`src/rtl/dcache_rb_pkg.sv`:
```
// Shared types and widths for the dcache readback streamer.
package dcache_rb_pkg;
  localparam int LANES  = 8;
  localparam int LANE_W = 32;
  localparam int PIX_W  = 8;
  localparam int LINE_W = 256;
  localparam int ADDR_W = 28;

  typedef enum logic [1:0] {
    IDLE,
    REQ,
    WAIT_SPACE,
    DONE
  } rb_state_t;
endpackage

```
`src/rtl/readback_line_fifo.sv`:
```
// Two-entry line buffer between cache reads and the pixel drain.
module readback_line_fifo
  import dcache_rb_pkg::*;
(
  input  logic              clk,
  input  logic              rst,
  input  logic              push,
  input  logic              pop,
  input  logic [LINE_W-1:0] din,
  output logic [LINE_W-1:0] dout,
  output logic              full,
  output logic              empty
);
  logic [LINE_W-1:0] mem [2];
  logic              wr_ptr;
  logic              rd_ptr;
  logic [1:0]        count;
  logic              do_push;
  logic              do_pop;

  assign full    = (count == 2'd2);
  assign empty   = (count == 2'd0);
  assign dout    = mem[rd_ptr];
  // A push into a full buffer is legal only when the head leaves the same cycle.
  assign do_push = push & (~full | pop);
  assign do_pop  = pop & ~empty;

  always_ff @(posedge clk) begin
    if (rst) begin
      wr_ptr <= 1'b0;
      rd_ptr <= 1'b0;
      count  <= 2'd0;
    end else begin
      if (do_push) begin
        mem[wr_ptr] <= din;
        wr_ptr      <= ~wr_ptr;
      end
      if (do_pop) rd_ptr <= ~rd_ptr;
      case ({do_push, do_pop})
        2'b10:   count <= count + 2'd1;
        2'b01:   count <= count - 2'd1;
        default: count <= count;
      endcase
    end
  end
endmodule

```
`src/rtl/dcache_readback_streamer.sv`:
```
// Reads NUM_LINES cache lines and streams the low byte of each 32-bit lane as pixels.
// Optional nonzero-padding checker enabled by DCACHE_READBACK_CHECK_EN.
module dcache_readback_streamer
  import dcache_rb_pkg::*;
#(
  parameter int                NUM_LINES = 4800,
  parameter logic [ADDR_W-1:0] BASE_ADDR = 28'h0000000,
  parameter logic [ADDR_W-1:0] ADDR_STEP = 28'd8
) (
  input  logic              clk,
  input  logic              rst,
  input  logic              start,
  output logic              done,
  input  logic [LINE_W-1:0] mem_data_rd1,
  output logic [ADDR_W-1:0] mem_data_addr1,
  output logic              mem_rw_data1,
  output logic              mem_valid_data1,
  input  logic              mem_ready_data1,
  output logic [PIX_W-1:0]  pix_data,
  output logic              pix_valid,
  input  logic              pix_ready,
  output logic [15:0]       err_count
);
  rb_state_t         state;
  rb_state_t         state_nxt;
  logic [31:0]       line_idx;
  logic              gap;
  logic [2:0]        lane;
  logic [LINE_W-1:0] head;
  logic              fifo_full;
  logic              fifo_empty;
  logic              mem_fire;
  logic              pix_accept;
  logic              pop;
  logic              start_ok;
  logic              last_line;
  logic              all_fetched;
  logic              full_after_push;
  logic              final_pop;

  readback_line_fifo u_fifo (
    .clk   (clk),
    .rst   (rst),
    .push  (mem_fire),
    .pop   (pop),
    .din   (mem_data_rd1),
    .dout  (head),
    .full  (fifo_full),
    .empty (fifo_empty)
  );

  assign mem_rw_data1    = 1'b0;
  assign mem_valid_data1 = (state == REQ) & ~gap;
  assign mem_fire        = mem_valid_data1 & mem_ready_data1;
  assign pix_valid       = ~fifo_empty;
  assign pix_data        = pix_valid ? head[{lane, 5'd0} +: PIX_W] : '0;
  assign pix_accept      = pix_valid & pix_ready;
  assign pop             = pix_accept & (lane == 3'd7);
  assign start_ok        = start & ((state == IDLE) | (state == DONE));
  assign last_line       = (line_idx == 32'(NUM_LINES - 1));
  assign all_fetched     = (line_idx == 32'(NUM_LINES));
  assign full_after_push = fifo_full | (~fifo_empty & ~pop);
  // Once every line is fetched, the final pop empties the buffer for good.
  assign final_pop       = pop & ~fifo_full;
  assign done            = (state == DONE);

  always_comb begin
    state_nxt = state;
    case (state)
      IDLE: if (start) state_nxt = REQ;
      REQ: begin
        if (mem_fire) begin
          if (last_line || full_after_push) state_nxt = WAIT_SPACE;
          else                              state_nxt = REQ;
        end
      end
      WAIT_SPACE: begin
        if (all_fetched) begin
          if (final_pop) state_nxt = DONE;
        end else if (!fifo_full) begin
          state_nxt = REQ;
        end
      end
      DONE: if (start) state_nxt = REQ;
      default: state_nxt = IDLE;
    endcase
  end

  always_ff @(posedge clk) begin
    if (rst) begin
      state          <= IDLE;
      line_idx       <= '0;
      mem_data_addr1 <= BASE_ADDR;
      gap            <= 1'b0;
      lane           <= 3'd0;
    end else begin
      state <= state_nxt;
      // Hold the request low for one cycle after each capture.
      gap   <= mem_fire;
      if (start_ok) begin
        line_idx       <= '0;
        mem_data_addr1 <= BASE_ADDR;
        gap            <= 1'b0;
      end else if (mem_fire) begin
        line_idx       <= line_idx + 32'd1;
        mem_data_addr1 <= mem_data_addr1 + ADDR_STEP;
      end
      if (pix_accept) lane <= lane + 3'd1;
    end
  end

`ifdef DCACHE_READBACK_CHECK_EN
  logic [15:0] err_q;
  always_ff @(posedge clk) begin
    if (rst || start_ok) begin
      err_q <= '0;
    end else if (pix_accept && (head[{lane, 5'd8} +: (LANE_W - PIX_W)] != '0)
                 && (err_q != 16'hFFFF)) begin
      err_q <= err_q + 16'd1;
    end
  end
  assign err_count = err_q;
`else
  assign err_count = '0;
`endif
endmodule

```
`config.mk`:
```
export PLATFORM = ihp-sg13g2
export DESIGN_NAME = dcache_readback_streamer
export DESIGN_NICKNAME = d
export VERILOG_FILES = /design/src/rtl/dcache_rb_pkg.sv /design/src/rtl/readback_line_fifo.sv /design/src/rtl/dcache_readback_streamer.sv
export SDC_FILE = /design/constraint.sdc
export NUM_CORES = 1
export LEC_CHECK = 0
export ABC_CLOCK_PERIOD_IN_PS = 1150
export BUFFER_PORTS_ARGS = -buffer_cell sg13g2_buf_2
export CORE_MARGIN = 35
export CORE_UTILIZATION = 48
export DETAILED_ROUTE_END_ITERATION = 16
export PLACE_DENSITY = 0.79
export REMOVE_ABC_BUFFERS = 1
export SLEW_MARGIN = 20
export SYNTH_ARGS = -nofsm -noshare
export SYNTH_HDL_FRONTEND = slang
export SYNTH_SLANG_ARGS = --single-unit
```
`constraint.sdc`:
```
create_clock -name clk -period 1.15 [get_ports clk]
set_input_delay 0.1725 -clock clk [delete_from_list [all_inputs] [get_ports clk]]
set_output_delay 0.1725 -clock clk [all_outputs]
set_load 0.03 [all_outputs]
```
# ---- Word-level counts from Yosys, hierarchy flattened
# Memories as Yosys holds them, arrays and structs flattened. A register that Yosys moved wholly into a read port is not among the register bits.
# Cells that the tools add are included.
dict set report classes {
  n_addsub 5
  n_eq_ne 13
  shift 1
  mux 14
  bitwise 18
  n_reduce_logical 7
}
# op n
set op_table {}
lappend op_table {{indexed part select 256 x 9 -> 8 bit} 1}
lappend op_table {{equality test 32 x 13 -> 1 bit, second input constant} 2}
lappend op_table {{adder 32 x 1 -> 32 bit, second input constant} 1}
lappend op_table {{adder 28 x 4 -> 28 bit, second input constant} 1}
lappend op_table {{2-to-1 mux 2 bit} 6}
lappend op_table {{bitwise AND 1 bit} 9}
lappend op_table {{equality test 2 bit, second input constant} 4}
lappend op_table {{2-to-1 mux 8 bit} 1}
lappend op_table {{!= test 3 bit, second input constant} 2}
lappend op_table {{NOT 1 bit} 6}
lappend op_table {{case mux 2 bit (3 select lines)} 1}
lappend op_table {{2-to-1 mux 1 bit} 5}
lappend op_table {{equality test 2 x 1 -> 1 bit, second input constant} 2}
lappend op_table {{zero test 2 bit} 2}
lappend op_table {{case mux 2 bit (2 select lines)} 1}
lappend op_table {{AND reduction 4 bit} 1}
lappend op_table {{OR reduction 2 bit} 2}
lappend op_table {{adder 3 x 1 -> 3 bit, second input constant} 1}
lappend op_table {{equality test 3 bit, second input constant} 1}
lappend op_table {{OR 1 bit} 3}
lappend op_table {{adder 2 x 1 -> 2 bit, second input constant} 1}
lappend op_table {{!= test 2 x 1 -> 1 bit, second input constant} 1}
lappend op_table {{!= test 2 bit, second input constant} 1}
lappend op_table {{nonzero test 2 bit} 1}
lappend op_table {{2 further kinds} 2}
dict set report word_totals {
  register_bits 70
  mem_bits_rw 512
  input_bits 261
  output_inout_bits 56
  n_memories 1
}
# name depth word_bits rd rd_clocked_by_memory_dff wr line_no
set mem_list {}
lappend mem_list {u_fifo.mem 2 256 1 1 1 readback_line_fifo.sv:14} ;# logic [LINE_W-1:0] mem [2];

# ---- Depth between registers and ports, before layout
# Gate-level depths: netlist of run 1.
dict set report depth {
  word_depth 11
  ltp_mapped 10
  ltp_nobuf 5
}

# ---- Modules after synthesis
# A second synthesis of run 1 with hierarchy kept.
dict set report hier_totals {
  hier_cells 1849
  hier_area_um2 48244.9
}
# module instances cells_per_inst area_each_um2 seq_area_each_um2
set modules_own_cells {}
lappend modules_own_cells {readback_line_fifo 1 1404 41018.1 25327.2}
lappend modules_own_cells {dcache_readback_streamer 1 445 7226.8 3086.3}

# ---- Worst setup path before layout of run 1
# OpenSTA, ideal clock, no wires.
dict set report synth_timing {
  path_type {flip-flop to output port}
  start {register with a tool-made name}
  end {output port pix_data[5]}
  t_arrival_ns 1.140
  t_required_ns 0.978
  slack_ns -0.162
  stages_incl_launch_ff 7
  path_cell_list {dfrbpq_1 -> buf_2 -> buf_2 -> buf_4 -> mux4_1 -> nand2b_1 -> and4_1}
}
# item line_no
set synth_lines {}
lappend synth_lines {{end: declaration} dcache_readback_streamer.sv:19} ;# output logic [PIX_W-1:0] pix_data,

==> results.py, run 1 <==
metrics = {
    "run_status": {
        "status": "complete, but fails checks",
        "violations": "max-fanout violations, negative setup slack",
    },
    "final_layout": {
        "nNetsFinal": 1657,
        "area_delta_synth_final_pct": 43.88,
        "final_cells": 1398,
        "nFillCells": 1492,
        "drive_above_1_share_pct": 23.39,
        "antenna-diode-count": 0,
        "postLayoutCoreUtil_pct": 70.49,
    },
    "global_routing": {
        "grt_max_degree": 17,
        "grt_util_all_layers_pct": 7.182,
        "grt_pass1_vias": 7828,
        "antenna_found_initial": 0,
        "grt_pass1_wl_um": 57140,
        "grt_overflow": 0,
    },
    "clocking": {
        "cts_buffer_depth": 3,
        "clock_sinks": 196,
        "cts_tree": "built",
        "root_buffer": "buf_8",
        "cts_inserted_buffers": 49,
        "insertion_delay_ps": 380,
        "cts.clk_slew.worst_paths_ps": 30,
        "cts_htree_levels": 5,
    },
    "drt": {
        "vias_per_cell": 5.426,
        "dr.first_iter.drc_count": 442,
        "vias": 7586,
        "wl_per_cell_um": 28.12,
        "postRouteAntennaNets": 0,
        "drc": 0,
        "first_pass_iters": 4,
        "routed_wl_um": 39310,
    },
    "worst_hold_path": {
        "min_from": "mem_data_rd1[230]",
        "hold_depth": 2,
        "worst_hold_path_type": "primary input to flip-flop",
        "holdPathEnd": "u_fifo.mem[1][230]",
    },
    "yosys": {
        "yosys_warnings": 1,
        "synth_top_flop_cell": "dfrbpq_1",
        "ys_ff_latch": 196,
        "yosysMostFrequentCell": "dfrbpq_1",
        "avgSynthCellArea_sq_um": 22.06,
        "ys_seq_area_share_pct": 54.01,
        "synth.largest_area_cell": "dfrbpq_1",
        "synth_area_leaders": "dfrbpq_1 54%, mux2_1 16%, mux4_1 3.6%",
        "syn_area_sq_mm": 0.01778,
        "syn_inst": 806,
        "yosysTopAreaCellShare_pct": 54.01,
        "yosys-top-cells-count": "196 x dfrbpq_1, 160 x mux2_1, 57 x nor2_1, 39 x buf_1, 32 x o21ai_1",
        "synth_cell_types": 39,
    },
    "die": {
        "tap_cells": 0,
        "die_x_um": 262.5,
        "core_area_sq_mm": 0.03629,
        "initial_utilization_pct": 48.99,
        "rows": 50,
        "fp.dieArea_sq_mm": 0.06888,
        "fp.dieH_um": 262.5,
        "io_pins": 317,
    },
    "timing": {
        "drv_fanout": 1,
        "maxSlewHeadroom_pct": 87.45,
        "slew_viol_final": 0,
        "fin_skew_ps": 17.49,
        "hold_violations": 0,
        "post-route-period-util_pct": 147.6,
        "rsz0062_at_grt": "true",
        "fin_crit_ps": 1697,
        "worst_pin_slew_ps": 314.6,
        "fin_ws_ps": -547.2,
        "setup_viol": 182,
        "max_freq_ghz": 0.5892,
    },
    "setup_path": {
        "cp-start-kind": "flip-flop",
        "rr_startpoint": "lane[0]",
        "crit_path_end_kind": "primary output",
        "path_class": "flip-flop to primary output",
        "critical_path_arrival_ps": 1520,
        "cp_max_fo": 7,
        "r2r_end": "u_fifo.mem[0][163]",
        "rrSetupSlack_ps": -240,
        "required_ps": 980,
        "worstRegToRegCells": 9,
    },
    "place": {
        "placed_cells": 1230,
        "post-place-ws_ps": -244.2,
        "io_buffers": 104,
        "place_congestion": 0.5274,
        "dp_hpwl_um": 26830,
    },
    "flow_run": {
        "maxCapViolations": 0,
    },
    "power": {
        "peakVddDrop_uv": 29900,
        "p_leak_nw": 913.8,
        "p_per_area_mw_per_mm2": 853.7,
    },
}
## routing by layer
layer | vias up | global-route usage [%] | routed length [um]
Metal5 | - | 0 | 0
Metal4 | 0 | 0.1109 | 1275
Metal3 | 200 | 10.55 | 15610
Metal2 | 3366 | 18.93 | 22420
Metal1 | 4020 | - | -
## sequential cells by signal, summed over array words and instances, names as in the netlist, named ones only
name	cells
u_fifo.mem	128
line_idx	32
mem_data_addr1	25
lane	3
state	2
u_fifo.count	2
gap	1
u_fifo.rd_ptr	1
u_fifo.wr_ptr	1
## power breakdown
| group | switching [mW] | internal (mW) |
|---|---|---|
| clock | 2.09 | 4.14 |
| sequential | 0.744 | 11.9 |
| combinational | 1.02 | 1.98 |
| total | 3.85 | 18.0 |
## metrics by stage
step / power (mW) / instance area, sq um / setup TNS, ps / hold slack (ps)
floorplan: 14.39 / 18340 / -362190 / 228.4
global placement: 14.99 / 21110 / -24800 / 308.4
detailed placement: 15.14 / 21110 / -28730 / 310.2
CTS: 21.71 / 24820 / -28440 / 1.295
global route: 22.56 / 25580 / -45760 / 8.786
finish: 21.83 / 25580 / -34090 / 20.90
## cell type report
cell class                      count  area (sq um)  area share, %
Multi-Input combinational cell    513          7279          28.46
Inverter                           17         92.53         0.3618
Clock inverter                      4         21.77        0.08512
Tie cell                          216          1568          6.129
Clock buffer                       49          1504          5.881
Sequential cell                   196          9624          37.63
Timing Repair Buffer              403          5489          21.46
## worst max-delay path by stage
stage	endpoint	slack [ps]
2_1_floorplan	u_fifo.mem[0][0]	-2560
3_3_place_gp	u_fifo.mem[1][198]	-220
3_5_place_dp	u_fifo.mem[1][102]	-240
4_1_cts	pix_data[4]	-550
5_1_grt	pix_data[4]	-690
6_report	pix_data[4]	-550
## timing repair
action                                  4_1_cts  5_1_grt
pin swaps                                    54       46
hold endpoints to repair                    122        0
hold buffers                                 63        0
resized for setup                           102       88
setup buffers                                26       39
endpoints found under the setup margin      182      197
## worst max-delay path, cell delays in order, from the launching register on
cell,delay [ps]
dfrbpq_2,200
buf_8,100
buf_16,80
mux2_1,170
a221oi_1,160
buf_2,130
o21ai_1,80
and4_1,120
buf_8,90
## cells by family after synthesis
logic type,share of synthesized area (%)
DFF,54.01
muxes,19.97
and+or+nand+nor,11.92
AOI/OAI and AO/OA,4.511
xor gates and xnor gates,3.429
other,0.08165
buffers and inverters,6.073
## cells in the final DEF, fill, tap and decap left out, types with 15 or more instances in the layout
cell | netlist | final
nand3_1 | 16 | 16
dlygate4sd3_1 | 0 | 63
or3_1 | 20 | 20
xnor2_1 | 17 | 17
mux4_1 | 17 | 17
nand4_1 | 27 | 27
buf_16 | 0 | 45
o21ai_1 | 32 | 32
nand2_1 | 23 | 15
mux2_1 | 160 | 160
tielo | 1 | 20
a221oi_1 | 15 | 15
buf_4 | 11 | 19
dfrbpq_1 | 196 | 184
nor2_1 | 57 | 54
tiehi | 1 | 196
inv_1 | 17 | 21
a21oi_2 | 7 | 15
buf_2 | 8 | 134
buf_8 | 20 | 64
buf_1 | 39 | 127
nand2b_1 | 19 | 19
xor2_1 | 25 | 25
Note: power is estimated with default switching activity, not from simulation.
==> inputs of run 2 (changes only) <==
--- a/config.mk
+++ b/config.mk
@@ -7,7 +7,7 @@
 export LEC_CHECK = 0
 export ABC_CLOCK_PERIOD_IN_PS = 1150
 export BUFFER_PORTS_ARGS = -buffer_cell sg13g2_buf_2
-export CORE_MARGIN = 35
+export CORE_MARGIN = 24
 export CORE_UTILIZATION = 48
 export DETAILED_ROUTE_END_ITERATION = 16
 export PLACE_DENSITY = 0.79
==> run 2 against run 1 <==
  * The flow still finishes with violations (max-fanout violations, negative setup slack)
  * Routed wire length shrank 6.2%
  * Cell area shrank 3.9%
  * Register-to-register slack is essentially flat
  * First-iteration DRC count shrank 20%
  * Hold slack lost 8.5 ps
  * Maximum frequency grew 2.6%
  * Combinational power shrank 5%
  * Critical endpoint is now pix_data[6]
==> results.py, run 2 (synthesis gave the netlist of run 1 again) <==
metrics = {
    "global_routing": {
        "grt_pass1_vias": 7842,
        "grt_overflow": 0,
        "grt_util_all_layers_pct": 8.077,
        "grt_max_degree": 17,
        "antenna_found_initial": 0,
        "grt_pass1_wl_um": 54630,
    },
    "worst_hold_path": {
        "worst_hold_path_type": "primary input to flip-flop",
        "hold_depth": 2,
    },
    "timing": {
        "fin_ws_ps": -503.4,
        "maxSlewHeadroom_pct": 88.60,
        "max_freq_ghz": 0.6048,
        "rsz0062_at_grt": "true",
        "setup_viol": 182,
        "worst_pin_slew_ps": 285.9,
        "drv_fanout": 1,
        "post-route-period-util_pct": 143.8,
        "fin_skew_ps": 27.76,
        "fin_crit_ps": 1653,
        "slew_viol_final": 0,
        "hold_violations": 0,
    },
    "power": {
        "peakVddDrop_uv": 17700,
        "p_per_area_mw_per_mm2": 881.2,
        "p_total_mw": 21.67,
        "p_leak_nw": 949.2,
    },
    "die": {
        "initial_utilization_pct": 48.99,
        "rows": 50,
        "fp.dieH_um": 240.5,
        "tap_cells": 0,
        "die_x_um": 240.5,
        "io_pins": 317,
        "core_area_sq_mm": 0.03629,
        "fp.dieArea_sq_mm": 0.05782,
    },
    "place": {
        "dp_hpwl_um": 25960,
        "placed_cells": 1226,
        "io_buffers": 104,
        "place_congestion": 0.5343,
    },
    "clocking": {
        "clock_sinks": 196,
        "cts_buffer_depth": 3,
        "cts_htree_levels": 5,
        "cts_tree": "built",
        "insertion_delay_ps": 380,
        "cts_inserted_buffers": 49,
        "root_buffer": "buf_8",
        "cts.clk_slew.worst_paths_ps": 30,
    },
    "drt": {
        "postRouteAntennaNets": 0,
        "metal3_wirelength_um": 14780,
        "wl_per_cell_um": 26.74,
        "first_pass_iters": 5,
        "wl_metal2_um": 21150,
        "vias_per_cell": 5.440,
        "drc": 0,
        "routed_wl_um": 36870,
        "vias": 7502,
        "dr.first_iter.drc_count": 354,
        "metal4_length_um": 943,
    },
    "setup_path": {
        "max_stage_delay_ps": 220,
        "worstRegToRegCells": 10,
        "cp-start-kind": "flip-flop",
        "path_class": "flip-flop to primary output",
        "critical_path_arrival_ps": 1480,
        "required_ps": 980,
        "crit_slowest_cell": "a221oi_1",
        "crit_path_end_kind": "primary output",
        "path_cells": "buf_4 > buf_16 > mux2_1 > a221oi_1 > nand2b_1 > and4_1 > buf_8",
        "cp_max_fo": 8,
    },
    "run_status": {
        "status": "complete, but fails checks",
        "violations": "max-fanout violations, negative setup slack",
    },
    "final_layout": {
        "postLayoutCoreUtil_pct": 67.75,
        "largest_register_ffs": 128,
        "drive_above_1_share_pct": 21.39,
        "nNetsFinal": 1638,
        "final_cells": 1379,
        "top_regs": "u_fifo.mem: 128 flops, line_idx: 32 flops, mem_data_addr1: 25 flops",
        "antenna-diode-count": 0,
        "final_cell_mix": "196 x tiehi, 190 x dfrbpq_1, 160 x mux2_1",
        "area_delta_synth_final_pct": 38.29,
        "layout_commonest_cell": "tiehi",
        "top_register": "u_fifo.mem",
    },
    "flow_run": {
        "maxCapViolations": 0,
    },
}
## run 2: cell types whose count changed in the layout (fill, tap and decap cells not counted), moves of 3 or more
cell / previous run / this run
buf_16: 45 / 22
buf_1: 127 / 130
buf_4: 19 / 35
buf_2: 134 / 122
dfrbpq_1: 184 / 190
dfrbpq_2: 12 / 6
dlygate4sd3_1: 63 / 59
## run 2: final timing paths
check                                        from                  to  slack (ps)
worst min register to register   u_fifo.mem[0][2]    u_fifo.mem[0][2]         320
worst min-delay path            mem_data_rd1[197]  u_fifo.mem[0][197]          10
worst max register to register            lane[1]            state[0]        -240
worst max-delay path                    flip-flop         pix_data[6]        -500
## run 2: repair_timing
item	4_1_cts	5_1_grt
resized for setup	68	47
endpoints found under the setup margin	185	197
setup buffers	30	19
hold endpoints to repair	68	23
hold buffers	41	18
pin swaps	50	32
## run 2: layout make-up
type / instances / area, sq um
tie: 216 / 1568
timing repair buffer: 384 / 4549
multi-input combinational: 513 / 7238
clock buffer: 49 / 1504
sequential: 196 / 9613
clock inverter: 4 / 21.77
inverter: 17 / 92.53
fill: 1560 / 11700
## run 2: power by group
group	switching (mW)	internal, mW
Combinational	1.01	1.86
Sequential	0.706	11.9
Clock	2.09	4.14
Total	3.81	17.9
## run 2: worst max-delay path, delay by kind of cell, from the launching register on
kind            cells  cell delay [ps]
compound gates      1              220
flops               1              210
simple gates        2              250
buf+inv             3              290
mux                 1              160
## run 2: layer usage
layer | vias up | GRT usage (%) | part of all wire [%]
Metal1 | 3978 | - | -
Metal2 | 3347 | 20.95 | 57
Metal3 | 177 | 12.25 | 40
Metal4 | 0 | 0.03751 | 2.6
Metal5 | - | 0 | 0
## run 2: through the flow
step	worst slack (ps)	area, sq um	hold WS, ps	TNS (ps)
final	-503.4	24590	12.36	-30860
after global routing	-616.7	24590	-13.40	-51470
after CTS	-496.8	23890	0.1535	-22100
after detailed placement	-181.4	21080	309.7	-19180
after global placement	-154.6	21080	308.3	-15570
after floorplan	-2556	18340	228.4	-362190
==> inputs of run 3 (changes only) <==
--- a/config.mk
+++ b/config.mk
@@ -7,10 +7,10 @@
 export LEC_CHECK = 0
 export ABC_CLOCK_PERIOD_IN_PS = 1150
 export BUFFER_PORTS_ARGS = -buffer_cell sg13g2_buf_2
-export CORE_MARGIN = 24
 export CORE_UTILIZATION = 48
 export DETAILED_ROUTE_END_ITERATION = 16
 export PLACE_DENSITY = 0.79
+export RECOVER_POWER = 100
 export REMOVE_ABC_BUFFERS = 1
 export SLEW_MARGIN = 20
 export SYNTH_ARGS = -nofsm -noshare
==> run 3 against run 2 <==
  * Flip-flop and latch count stayed put
  * Core utilization increased by 3.2 points
  * Die area fell by 11%
  * The run still ends with max-fanout violations, negative setup slack unresolved
  * Largest cell class unchanged
  * Cell area up 4.7%
  * Maximum frequency down 2.7%
  * First-iteration DRC count rose by 9.0%
==> results.py, run 3 (synthesis gave the netlist of run 1 again) <==
metrics = {
    "drt": {
        "first_pass_iters": 4,
        "vias": 7650,
        "dr.first_iter.drc_count": 386,
        "vias_per_cell": 5.488,
        "routed_wl_um": 37230,
        "drc": 0,
        "wl_per_cell_um": 26.71,
        "postRouteAntennaNets": 0,
    },
    "worst_hold_path": {
        "holdPathEnd": "u_fifo.mem[1][2]",
        "worst_hold_path_type": "primary input to flip-flop",
        "min_from": "mem_data_rd1[2]",
        "hold_depth": 2,
    },
    "setup_path": {
        "path_cells": "buf_8 > buf_1 > mux2_1 > a221oi_1 > o21ai_1 > and4_2 > buf_8",
        "max_stage_delay_ps": 230,
        "rrSetupSlack_ps": -280,
        "cp-start-kind": "flip-flop",
        "crit_buf_inv": 3,
        "path_delay_family": "compound AO/OA/AOI/OAI gates",
        "r2r_end": "u_fifo.mem[0][2]",
        "rr_startpoint": "lane[0]",
        "crit_path_end_kind": "primary output",
        "path_class": "flip-flop to primary output",
        "cp_max_fo": 8,
        "critical_path_arrival_ps": 1530,
        "required_ps": 980,
        "worstRegToRegCells": 9,
        "crit_slowest_cell": "dfrbpq_2",
        "crit_top_cell": "buf_8",
    },
    "die": {
        "fp.dieArea_sq_mm": 0.05173,
        "rows": 50,
        "io_pins": 317,
        "core_area_sq_mm": 0.03629,
        "initial_utilization_pct": 48.99,
        "die_x_um": 227.5,
        "fp.dieH_um": 227.5,
        "tap_cells": 0,
    },
    "clocking": {
        "clock_sinks": 196,
        "insertion_delay_ps": 380,
        "cts_buffer_depth": 3,
        "cts_inserted_buffers": 49,
        "cts_htree_levels": 5,
        "root_buffer": "buf_8",
        "cts.clk_slew.worst_paths_ps": 30,
        "cts_tree": "built",
    },
    "timing": {
        "slew_viol_final": 0,
        "fin_crit_ps": 1699,
        "tns_ps": -39360,
        "fin_skew_ps": 11.35,
        "hold_violations": 0,
        "post-route-period-util_pct": 147.7,
        "maxSlewHeadroom_pct": 90.58,
        "fin_ws_ps": -548.5,
        "drv_fanout": 1,
        "max_freq_ghz": 0.5888,
        "worst_hold_slack_ps": 8.641,
        "setup_viol": 191,
        "rsz0062_at_grt": "true",
        "worst_pin_slew_ps": 236.1,
    },
    "final_layout": {
        "antenna-diode-count": 0,
        "largest_register_ffs": 128,
        "fin_area_sq_mm": 0.02574,
        "postLayoutCoreUtil_pct": 70.94,
        "area_delta_synth_final_pct": 44.81,
        "drive_above_1_share_pct": 22.74,
        "top_register": "u_fifo.mem",
        "top_regs": "u_fifo.mem: 128 flops, line_idx: 32 flops, mem_data_addr1: 25 flops",
        "nNetsFinal": 1653,
        "final_cell_mix": "196 x tiehi, 183 x dfrbpq_1, 160 x mux2_1",
        "layout_commonest_cell": "tiehi",
    },
    "power": {
        "p_per_area_mw_per_mm2": 857.1,
        "p_leak_nw": 915.2,
        "peakVddDrop_uv": 13930,
        "p_total_mw": 22.06,
    },
    "run_status": {
        "violations": "max-fanout violations, negative setup slack",
        "status": "complete, but fails checks",
    },
    "global_routing": {
        "grt_pass1_wl_um": 53990,
        "antenna_found_initial": 0,
        "grt_util_all_layers_pct": 8.889,
        "grt_max_degree": 17,
        "grt_overflow": 0,
        "grt_pass1_vias": 7920,
    },
    "place": {
        "place_area_sq_mm": 0.02125,
        "io_buffers": 104,
        "place_congestion": 0.5175,
        "dp_hpwl_um": 24370,
    },
    "flow_run": {
        "maxCapViolations": 0,
    },
}
## run 3: cell count changes in the layout (fill, tap and decap cells not counted), sizes merged
cell         delta
dlygate4sd3     -5
buf            +20
## run 3: worst max path at each step
stage	start	to	slack [ps]	cells past startpoint
after global placement	lane[0]	u_fifo.mem[1][195]	-260	7
final	flip-flop	pix_data[0]	-550	7
after floorplan	lane[0]	u_fifo.mem[0][0]	-2560	5
after global routing	flip-flop	pix_data[3]	-680	7
after CTS	flip-flop	pix_data[3]	-570	7
after detailed placement	lane[0]	u_fifo.mem[1][98]	-290	7
## run 3: where the power goes
part	total, mW	switching (mW)	internal [mW]
sequential	12.6	0.725	11.9
combinational	3.18	1.06	2.12
clock	6.30	2.16	4.14
## run 3: worst register-to-register path, stage by stage (launching register included)
cell and delay (ps):
dfrbpq_2 230, and2_2 140, buf_1 80, nand4_1 140
a21oi_2 110, nand3b_1 150, buf_8 130, buf_16 100
buf_16 80, mux2_1 140
## run 3: metal layers
| metal | GRT usage [%] | up-vias | routed length (um) |
|---|---|---|---|
| Metal5 | 0 | - | 0 |
| Metal3 | 13.70 | 135 | 14870 |
| Metal1 | - | 4003 | - |
| Metal2 | 22.75 | 3512 | 21680 |
| Metal4 | 0.02537 | 0 | 677 |
## run 3: layout make-up
cell class              count  area, sq um
clock buffers              49         1504
clock inverters             4        21.77
fillers                  1453        10550
inverters                  17        92.53
multi-input cells         513         7296
flip-flops and latches    196         9625
tie cells                 216         1568
repair buffers            399         5636
## run 3: metrics by stage
step                      setup slack, ps  cells
after floorplan                     -2556    942
after global placement             -263.2   1234
after CTS                          -566.0   1361
final                              -548.5   1394
after global routing               -681.6   1394
after detailed placement           -287.7   1234
## run 3: what timing repair did
action	CTS	global route
setup buffers	28	34
hold endpoints to repair	88	9
endpoints found under the setup margin	185	198
pin swaps	51	44
gates resized for setup	128	83
hold buffers	48	6
